**src/rtl/cla_adder.sv**
```systemverilog
// Two-level-grouped carry-lookahead adder with a one-cycle result register.
// Carries resolve through bit, group, super-group and top lookahead levels.
module cla_adder #(
  parameter int WIDTH = 32
) (
  input  logic             clk,
  input  logic             rst,
  input  logic             in_valid,
  input  logic [WIDTH-1:0] A,
  input  logic [WIDTH-1:0] B,
  input  logic             cin,
  output logic             out_valid,
  output logic [WIDTH-1:0] S,
  output logic             cout,
  output logic             overflow
);

  localparam int NG = WIDTH / 4;
  localparam int NS = (NG + 3) / 4;

  // Carries c[1..4] of a 4-wide lookahead block, in flattened sum-of-products form.
  function automatic logic [4:0] la4(
    input logic [3:0] g,
    input logic [3:0] p,
    input logic       ci
  );
    logic [4:0] c;
    logic       t;
    c    = '0;
    c[0] = ci;
    for (int i = 1; i < 5; i++) begin
      t = ci;
      for (int m = 0; m < i; m++) t = t & p[m];
      c[i] = t;
      for (int j = 0; j < i; j++) begin
        t = g[j];
        for (int m = j + 1; m < i; m++) t = t & p[m];
        c[i] = c[i] | t;
      end
    end
    return c;
  endfunction

  logic [WIDTH-1:0]  g, p, sum;
  logic [WIDTH:0]    c;
  logic [4*NS-1:0]   gg, gp, cg;
  logic [NS-1:0]     sg, sp, cs;
  logic [4:0]        tmp;
  logic              t;

  always_comb begin
    g   = A & B;
    p   = A ^ B;
    gg  = '0;
    gp  = '0;
    sg  = '0;
    sp  = '0;
    cs  = '0;
    cg  = '0;
    c   = '0;
    tmp = '0;
    t   = 1'b0;

    for (int k = 0; k < NG; k++) begin
      tmp   = la4(g[4*k +: 4], p[4*k +: 4], 1'b0);
      gg[k] = tmp[4];
      gp[k] = &p[4*k +: 4];
    end

    for (int s = 0; s < NS; s++) begin
      tmp   = la4(gg[4*s +: 4], gp[4*s +: 4], 1'b0);
      sg[s] = tmp[4];
      sp[s] = &gp[4*s +: 4];
    end

    // Top level: carry into each super-group straight from cin and sg/sp.
    cs[0] = cin;
    for (int i = 1; i < NS; i++) begin
      t = cin;
      for (int m = 0; m < i; m++) t = t & sp[m];
      cs[i] = t;
      for (int j = 0; j < i; j++) begin
        t = sg[j];
        for (int m = j + 1; m < i; m++) t = t & sp[m];
        cs[i] = cs[i] | t;
      end
    end

    for (int s = 0; s < NS; s++) begin
      tmp           = la4(gg[4*s +: 4], gp[4*s +: 4], cs[s]);
      cg[4*s +: 4]  = tmp[3:0];
    end

    for (int k = 0; k < NG; k++) begin
      tmp          = la4(g[4*k +: 4], p[4*k +: 4], cg[k]);
      c[4*k +: 5]  = tmp;
    end

    sum = p ^ c[WIDTH-1:0];
  end

  always_ff @(posedge clk) begin
    if (rst) begin
      out_valid <= 1'b0;
      S         <= '0;
      cout      <= 1'b0;
      overflow  <= 1'b0;
    end else begin
      out_valid <= in_valid;
      if (in_valid) begin
        S        <= sum;
        cout     <= c[WIDTH];
        overflow <= c[WIDTH] ^ c[WIDTH-1];
      end
    end
  end

endmodule

```
**config.mk**
```make
export PLATFORM = asap7
export DESIGN_NAME = cla_adder
export DESIGN_NICKNAME = d
export VERILOG_FILES = /design/src/rtl/cla_adder.sv
export SDC_FILE = /design/constraint.sdc
export NUM_CORES = 1
export LEC_CHECK = 0
export BUFFER_PORTS_ARGS = -buffer_cell BUFx2_ASAP7_75t_R
export CORE_MARGIN = 1.5
export CORE_UTILIZATION = 57
export CORNER = BC
export CTS_CLUSTER_DIAMETER = 8
export DETAILED_ROUTE_END_ITERATION = 12
export GPL_TIMING_DRIVEN = 0
export PLACE_DENSITY = 0.86
export REMOVE_ABC_BUFFERS = 1
export SYNTH_ARGS = -nofsm -noshare
export SYNTH_HDL_FRONTEND = slang
export SYNTH_SLANG_ARGS = --single-unit
```
**constraint.sdc**
```tcl
# times in ps, capacitances in fF
create_clock -name clk -period 420 [get_ports clk]
set_input_delay 21 -clock clk [delete_from_list [all_inputs] [get_ports clk]]
set_output_delay 21 -clock clk [all_outputs]
set_load 1 [all_outputs]
```
## Yosys cells after proc, flatten, opt, wreduce, memory -nomap -nowiden

Index checks and enable logic that the tools add are counted.

| storage, ports and cells | value |
|---|---|
| flip-flop bits (word level) | 35 |
| input bits | 68 |
| output and inout bits | 35 |
| logic and storage cells | 194 |

| operators by class | value |
|---|---|
| bitwise operators | 182 |
| reductions and logical operators | 8 |

Operator list:

| kind | count |
|---|---|
| $and 1x1->1 | 89 |
| $or 1x1->1 | 89 |
| $xor 32x32->32 | 2 |
| $and 32x32->32 | 1 |
| $reduce_and 4->1 | 7 |
| $reduce_and 16->1 | 1 |
| $xor 1x1->1 | 1 |

## Longest topological paths before layout

Gate-level depths: netlist (run 1).

| depth | value |
|---|---|
| word-level depth | 29 |
| mapped depth | 13 |
| gate-level depth less buffers | 13 |

## Worst setup path after synthesis (run 1)

No wires, ideal clock.

| timing path | value |
|---|---|
| kind | in2reg |
| start | in B[10] |
| end | reg S[27] |
| setup time | 15.2 ps |
| arrival time | 259.8 ps |
| data required time | 404.8 ps |
| path slack | 145.0 ps |
| cell stages on the path | 13 |
| path buffers | 0 |
| cell sequence | OA211x2 AO21x1 OA211x2 AO21x1 OR3x2 NAND2x1 NAND2x1 FAx1 INVx1 FAx1 FAx1 XNOR2x2 OA211x2 |

| between the ends | value |
|---|---|
| longest elaborated chain between the ends | 21 |
| elaborated cells on any way between the ends | 33 |
| those cells by class | 31 x bitwise; 2 x reduce/logical |

RTL lines:

| what | RTL line | source |
|---|---|---|
| start, declared | 10 | `input logic [WIDTH-1:0] B,` |
| $xor 32x32->32 | 53 | `p = A ^ B;` |
| $and 1x1->1 | - |  |
| $and 1x1->1, on equally long branches | - |  |
| $or 1x1->1 (3 in a row) | 38 | `c[i] = c[i] \| t;` |
| $and 1x1->1 | - |  |
| $or 1x1->1 (2 in a row) | 38 |  |
| $or 1x1->1 * | 85 | `cs[i] = cs[i] \| t;` |
| $and 1x1->1 * (2 in a row) | - |  |
| $or 1x1->1 * (2 in a row) | 38 |  |
| $and 1x1->1 * (3 in a row) | 33 | `for (int m = 0; m < i; m++) t = t & p[m];` |
| $or 1x1->1 * (3 in a row) | 38 |  |
| $xor 32x32->32 * | 99 | `sum = p ^ c[WIDTH-1:0];` |
| end signal, assigned | 111 | `S <= sum;` |
| end, declared | 13 | `output logic [WIDTH-1:0] S,` |

Mark *: on every way between the ends. The rest lies on a longest branch, timed or not.
A chain may end at the register's enable or synchronous reset.

## Worst setup path in the final report (run 1)

| timing path | value |
|---|---|
| start | in B[8] |
| end | reg S[27] |

| between the ends | value |
|---|---|
| longest elaborated chain between the ends | 22 |
| elaborated cells on any way between the ends | 31 |
| those cells by class | 29 x bitwise; 2 x reduce/logical |

RTL lines:

| what | RTL line | source |
|---|---|---|
| $and 32x32->32 | 52 | `g = A & B;` |
| $and 1x1->1 (2 in a row) | - |  |
| $and 1x1->1 | 37 | `for (int m = j + 1; m < i; m++) t = t & p[m];` |
| $or 1x1->1 (3 in a row) | 38 |  |
| $and 1x1->1 | - |  |
| $or 1x1->1 (2 in a row) | 38 |  |
| $or 1x1->1 * | 85 |  |
| $and 1x1->1 * (2 in a row) | - |  |
| $or 1x1->1 * (2 in a row) | 38 |  |
| $and 1x1->1 * (3 in a row) | 33 |  |
| $or 1x1->1 * (3 in a row) | 38 |  |
| $xor 32x32->32 * | 99 |  |

Marks and branches as above.

==> run_results.csv, run 1 <==
group,metric,value,unit
power_and_ir_drop,ir_drop,2050,µV
critical_path,rrSetupSlack,336,ps
floorplanning,boundaryPins,103,
detailed_routing,wl_per_cell,1.71,µm
yosys,synth_simple_gate_area_share,14.6,%
detailed_routing,num_vias,2965,
global_route,use_m2,15.3,%
critical_path,end_kind,"register",
sta,fin_crit_sh,61.9,%
critical_path,crit_type,"in -> reg",
sta,fin_tns_setup,0,ps
sta,hold_viol,0,
yosys,synthAdderAreaFrac,14.7,%
global_route,grt_pass1_vias,2955,
final_layout,seq_area,10.2,µm²
critical_path,cp_max_fo,4,
sta,maxSlewHeadroom,27.2,%
detailed_routing,wirelength_m2,288,µm
critical_path,cp-startpoint,"B[8]",
floorplanning,core_area,67.4,µm²
detailed_routing,route.detailed.drc,0,
detailed_routing,dr_wl_m3,346,µm
floorplanning,die_x,11.4,µm
yosys,synth.avg_cell_area,0.128,µm²
cts,clk_pin_slew,23,ps
yosys,ys_types,29,
sta,fin_ws,160,ps
worst_hold_path,hold_path.class,"in -> reg",
final_layout,fillers,372,
yosys,yosysWarnings,1,
global_route,grtUsageTotal,7.74,%
final_layout,design_area,49.2,µm²
cts,clock-sinks,35,
global_route,grt_max_degree,39,
detailed_routing,wl,809,µm
critical_path,r2r_cells,3,
final_layout,area_growth,22.8,%
detailed_routing,dr.pass1.iters,4,
job,maxCapViolCount,0,
global_route,use_m4,4.76,%
floorplanning,std_cell_rows,30,
cts,clkLatencyLatePin,38,ps
detailed_routing,wl_m4,103,µm
placement,portBuffers,102,
final_layout,multi_input_area,26.3,µm²
power_and_ir_drop,total_power,0.000387,W
floorplanning,die_h,11.4,µm
sta,timing.fmax,3850,MHz
worst_hold_path,holdCritStartpoint,"B[31]",
final_layout,drive_gt1_share,54.1,%
critical_path,critPathRequiredTime,449,ps
global_route,grt_pass1_wl,1.29,mm
cts,root_buffer,"BUFx2",
cts,cts_resized,0,
sta,fin_crit,260,ps
cts,cts_tree,"built",
yosys,synth_seq_cells,35,
sta,setup_viol,0,
detailed_routing,ant_nets,0,
yosys,synth_compound_area_share,22.5,%
floorplanning,dieArea,130,µm²
power_and_ir_drop,power_density,7870,nW/µm²
placement,dpl-instance-area,48.5,µm²
sta,tightest_slew,233,ps
cts,cts_hold_buf,0,
power_and_ir_drop,p_leak,31.5,nW
final_layout,antennaDiodeCount,0,
placement,globalplace.congestion,0.560,
sta,drv_slew,0,
critical_path,worstPathArrival,289,ps
global_route,busiest_layer,"M2",
yosys,synth_comb_area_leader,"compound AO/OA/AOI/OAI gates",
critical_path,endpoint,"S[27]$_SDFFE_PP0P_",
yosys,seq_area_frac_synth,25.5,%
global_route,grt_overflow,0,
cts,postCtsSetupRepairBufs,0,
placement,post-place-ws,116,ps
detailed_routing,drt_iter0_markers,57,
sta,clock_skew,0,ps
cts,cts_htree_levels,2,
detailed_routing,via_per_inst,6.28,
status,status,"finished clean",
critical_path,r2r-end,"cout$_SDFFE_PP0P_",
floorplanning,initial_utilization,59.4,%
yosys,synth_xor_area_share,14.0,%
placement,hpwlAfterDp,686,µm
final_layout,final_nets,502,
cts,ctsLongestPathBuffers,2,
cts,numCtsBuffers,5,
global_route,grtUsagem3,14.5,%
critical_path,start_kind,"input port",
yosys,syn_inst,312,
yosys,syn_area,40.0,µm²
sta,rsz0062_at_grt,"false",
critical_path,reg2reg_from,"cout$_SDFFE_PP0P_",
==> final cells by class <==
| cell class | count | area share, % |
|---|---|---|
| multi-input cells | 204 | 53.6 |
| flip-flops and latches | 35 | 20.8 |
| repair buffers | 102 | 15.1 |
| inverters | 63 | 5.60 |
| well taps | 60 | 3.56 |
| clock buffers | 8 | 1.36 |
==> flip-flops by register name, summed over array words and instances, names as in the netlist <==
register and flops:
overflow 1, cout 1, out_valid 1, S 32
==> power by group <==
part           switching [W]  total [W]  internal, W
Combinational      0.0000733   0.000167    0.0000939
Clock              0.0000421  0.0000726    0.0000305
Sequential        0.00000632   0.000147     0.000141
==> worst max-delay path, cell delays in order <==
cell     delay [ps]
BUFx2            16
AND3x1           16
OA221x2          28
OA211x2          22
AO21x1           19
OR3x2            29
NAND2x1          13
NAND2x1           9
FAx1             17
INVx1            12
FAx1             22
FAx1             20
XNOR2x2          24
OA211x2          18
==> layout by cell type (no fill, tap or decap), types with 2 or more instances in the layout <==
master and instances:
INVx1 63, AND2x2 5, OA221x2 3, AO22x1 5, AO222x2 2, NAND2x1 38, FAx1 23, AND4x1 3
DFFHQNx1 35, OR4x1 2, MAJx2 9, AND3x1 5, OR2x4 2, OA21x2 10, BUFx2 108, XOR2x2 22
AO21x1 10, XNOR2x2 13, BUFx4f 2, OR2x2 5, OA211x2 37, AOI211x1 2
==> cell families after synthesis <==
group                      Yosys count
AOI/OAI and AO/OA                   73
xor gates and xnor gates            35
adders and majority gates           32
buffers and inverters               73
DFF                                 35
and+or+nand+nor                     64
==> routing by layer <==
metal	share of wire [%]	up-vias
M1	-	1175
M2	36	1568
M3	43	169
M4	13	53
M5	8.8	0
M6	0	0
M7	0	-
==> Yosys cell counts <==
library cell,n,area share (%)
OAI22x1,1,0.36
AND4x1,3,0.76
AND2x2,5,1.1
MAJx2,9,2.9
INVx1,63,6.9
NOR2x1,1,0.22
AND3x1,5,1.1
OR2x4,2,0.58
BUFx2,10,1.8
NAND2x2,1,0.36
OR3x2,1,0.25
OA21x2,10,2.5
AOI211x1,2,0.87
NAND2x1,38,8.3
OA221x2,3,1.7
AO222x2,2,0.87
AO21x1,10,2.2
AO22x1,5,1.6
DFFHQNx1,35,25
AO221x1,1,0.36
FAx1,23,12
OR2x2,5,1.1
OR4x1,2,0.51
OA211x2,37,11
AO211x2,1,0.58
AO31x2,1,0.58
XNOR2x2,13,5.2
AND4x2,1,0.29
XOR2x2,22,8.8
==> per-stage QoR <==
step / cells / utilization [%] / hold slack, ps
2_1_floorplan: 302 / - / 24.0
3_3_place_gp: 464 / 72.0 / 51.1
3_5_place_dp: 464 / 72.0 / 51.0
4_1_cts: 472 / 73.0 / 18.5
5_1_grt: 472 / 73.0 / 17.8
6_report: 472 / 73.0 / 20.1
==> worst min path at each step <==
stage                                 end  slack, ps  cells past startpoint
floorplan            out_valid$_SDFF_PP0_         24                      1
global placement        S[1]$_SDFFE_PP0P_         51                      2
detailed placement  overflow$_SDFFE_PP0P_         51                      2
CTS                     cout$_SDFFE_PP0P_         18                      3
global route            cout$_SDFFE_PP0P_         18                      3
finish                  cout$_SDFFE_PP0P_         20                      3
(Power assumes the default switching activity.)
==> run 2, diff against run 1 <==
--- a/config.mk
+++ b/config.mk
@@ -5,14 +5,15 @@
 export SDC_FILE = /design/constraint.sdc
 export NUM_CORES = 1
 export LEC_CHECK = 0
+export ABC_AREA = 1
 export BUFFER_PORTS_ARGS = -buffer_cell BUFx2_ASAP7_75t_R
 export CORE_MARGIN = 1.5
-export CORE_UTILIZATION = 57
+export CORE_UTILIZATION = 47
 export CORNER = BC
 export CTS_CLUSTER_DIAMETER = 8
 export DETAILED_ROUTE_END_ITERATION = 12
 export GPL_TIMING_DRIVEN = 0
-export PLACE_DENSITY = 0.86
+export PLACE_DENSITY = 0.76
 export REMOVE_ABC_BUFFERS = 1
 export SYNTH_ARGS = -nofsm -noshare
 export SYNTH_HDL_FRONTEND = slang
==> constraint.sdc (replaced) <==
# times in ps, capacitances in fF
create_clock -name clk -period 230 [get_ports clk]
set_input_delay 11.5 -clock clk [delete_from_list [all_inputs] [get_ports clk]]
set_output_delay 11.5 -clock clk [all_outputs]
set_load 1 [all_outputs]
==> run_results.csv, run 2 <==
group,metric,value,unit
critical_path,critPathRequiredTime,259,ps
global_route,grt_pass1_vias,3234,
critical_path,worstPathArrival,261,ps
final_layout,final_nets,567,
worst_hold_path,hold_path.class,"in -> reg",
critical_path,end_kind,"register",
detailed_routing,via_per_inst,5.74,
global_route,grt_pass1_wl,1.43,mm
yosys,synthArstFlopShare,0,%
yosys,yosysTopAreaCell,"DFFHQNx1",
global_route,grt_overflow,0,
detailed_routing,route.detailed.drc,0,
critical_path,crit_type,"in -> reg",
sta,fin_ws,-1.52,ps
worst_hold_path,hold_end,"S[0]$_SDFFE_PP0P_",
yosys,synth_most_common_cell,"INVx1",
yosys,synthTopCellsByCount,"INVx1 (85), DFFHQNx1 (35), OA21x2 (32)",
yosys,syn_area,40.2,µm²
critical_path,cp_slowest_cell,"XOR2x2",
detailed_routing,dr.pass1.iters,3,
detailed_routing,num_vias,3119,
status,violations,"negative setup slack",
floorplanning,boundaryPins,103,
detailed_routing,wirelength_m2,309,µm
sta,hold_viol,0,
yosys,synth.area.top_cells,"DFFHQNx1 (25%), FAx1 (12%), INVx1 (9.3%)",
final_layout,multi_input_area,25.7,µm²
final_layout,final-instance-count-excl-fill,543,
global_route,grtUsageTotal,7.27,%
placement,globalplace.congestion,0.514,
cts,numCtsBuffers,5,
critical_path,cp_max_fo,3,
power_and_ir_drop,p_leak,33.8,nW
sta,rsz0062_at_grt,"true",
global_route,grt_max_degree,36,
cts,root_buffer,"BUFx2",
critical_path,r2r-end,"S[18]$_SDFFE_PP0P_",
yosys,syn_inst,344,
status,status,"finished with violations",
final_layout,fillers,460,
final_layout,drive_gt1_share,51.2,%
critical_path,path_cells,"BUFx6f -> XOR2x2 -> NAND2x2 -> OAI21x1 -> OAI21x1 -> NAND2x2 -> AOI21x1 -> OAI21x1 -> AOI21x1 -> BUFx3 -> OAI21x1 -> AOI21x1 -> FAx1 -> OA21x2 -> OA21x2 -> AO21x1 -> AND2x2",
cts,ctsLongestPathBuffers,2,
yosys,synth.avg_cell_area,0.117,µm²
sta,fin_crit_sh,101,%
critical_path,start_kind,"input port",
floorplanning,die_x,12.2,µm
worst_hold_path,holdPathStages,4,
yosys,ys_types,26,
final_layout,final_common_cell,"BUFx2",
cts,clk_pin_slew,25,ps
sta,setup_viol,1,
floorplanning,core_area,81.8,µm²
final_layout,area_growth,33.0,%
floorplanning,dieArea,150,µm²
final_layout,seq_area,10.2,µm²
cts,cts_htree_levels,2,
detailed_routing,wl,881,µm
cts,clkLatencyLatePin,38,ps
critical_path,cp_top_family,"compound AO/OA/AOI/OAI gates",
placement,dpl-instance-area,48.8,µm²
placement,hpwlAfterDp,705,µm
sta,clock_skew,0,ps
yosys,seq_area_frac_synth,25.4,%
critical_path,cpPeakStageDelay,27,ps
sta,maxSlewHeadroom,65.1,%
critical_path,cp_common_cell,"OAI21x1",
critical_path,r2r_cells,3,
power_and_ir_drop,ir_drop,3690,µV
detailed_routing,wl_m4,107,µm
critical_path,rrSetupSlack,145,ps
yosys,synth_flop_cell,"DFFHQNx1",
cts,clock-sinks,35,
sta,fin_crit,232,ps
detailed_routing,drt_iter0_markers,60,
critical_path,cp.buffers_inverters,2,
final_layout,largest_reg_flops,32,
final_layout,final_cell_mix,"BUFx2 (123), INVx1 (83), DFFHQNx1 (35)",
final_layout,design_area,53.4,µm²
sta,drv_slew,0,
placement,portBuffers,102,
yosys,yosysWarnings,1,
final_layout,regMostFlops,"S",
sta,timing.fmax,4320,MHz
floorplanning,initial_utilization,49.1,%
detailed_routing,wl_per_cell,1.62,µm
worst_hold_path,holdCritStartpoint,"A[0]",
floorplanning,die_h,12.2,µm
detailed_routing,dr_wl_m3,410,µm
floorplanning,std_cell_rows,33,
sta,tightest_slew,112,ps
yosys,synth_top_cell_area_share,25.4,%
power_and_ir_drop,power_density,14100,nW/µm²
final_layout,antennaDiodeCount,0,
critical_path,reg2reg_from,"S[18]$_SDFFE_PP0P_",
cts,cts_tree,"built",
placement,dp_cells,502,
sta,worst_hold_slack,1.06,ps
detailed_routing,ant_nets,0,
job,maxCapViolCount,0,
yosys,synth_seq_cells,35,
## run 2: per-layer routing
metal | global-route usage (%) | part of all wire (%)
M5 | 2.55 | 5.9
M2 | 14.2 | 35
M4 | 4.34 | 12
M3 | 14.4 | 47
M6 | 0 | 0
M7 | 0 | 0
## run 2: final cells by class
type	count	area share, %
well taps	66	3.60
clock buffers	8	1.26
flip-flops and latches	35	19.1
repair buffers	135	20.6
multi-input cells	212	48.2
inverters	87	7.23
## run 2: worst max-delay path by stage
stage | slack (ps) | end | depth (start not counted) | from
final | -2 | cout$_SDFFE_PP0P_ | 17 | B[3]
after global routing | -9 | cout$_SDFFE_PP0P_ | 17 | B[3]
after CTS | -7 | S[27]$_SDFFE_PP0P_ | 17 | B[0]
after detailed placement | -61 | S[27]$_SDFFE_PP0P_ | 17 | B[0]
after global placement | -61 | S[27]$_SDFFE_PP0P_ | 17 | B[1]
after floorplan | -26 | S[27]$_SDFFE_PP0P_ | 16 | A[0]
## run 2: through the flow
step | total power (W) | setup slack [ps] | util [%] | TNS (ps)
5_1_grt | 0.000780 | -9.11 | 65.3 | -17.6
4_1_cts | 0.000743 | -7.20 | 63.2 | -7.20
6_report | 0.000752 | -1.52 | 65.3 | -1.52
3_3_place_gp | 0.000583 | -61.0 | 59.7 | -772
2_1_floorplan | 0.000493 | -25.7 | - | -66.5
3_5_place_dp | 0.000587 | -60.9 | 59.7 | -792
## run 2: cells by family after synthesis
kind of cell             Yosys count  synth area share, %
AO/OA/AOI/OAI                     90                 23.0
XOR/XNOR                          27                 10.8
adder cells (fa/ha/maj)           32                 14.6
buffers and inverters             97                 11.4
flip-flops                        35                 25.4
AND/OR/NAND/NOR                   63                 14.8
## run 2: worst min-delay path: cells and delay by family
family                   cells  cell delay [ps]
buffers and inverters        2               24
adder cells (fa/ha/maj)      1               11
AO/OA/AOI/OAI                1                6
## run 2: timing repair
| action | CTS | global route |
|---|---|---|
| gates cloned | 0 | 0 |
| resized for setup | 1 | 38 |
| hold endpoints to repair | 14 | 0 |
| endpoints found under the setup margin | 10 | 6 |
| hold buffers | 27 | 0 |
| setup buffers | 3 | 4 |
| pin swaps | 7 | 38 |
## run 2: where the power goes
| part | internal, W | switching, W | leakage (nW) |
|---|---|---|---|
| combinational | 0.000193 | 0.000157 | 27.8 |
| clock | 0.0000557 | 0.0000776 | 0.435 |
| sequential | 0.000259 | 0.00000907 | 5.60 |
| total | 0.000509 | 0.000243 | 33.8 |
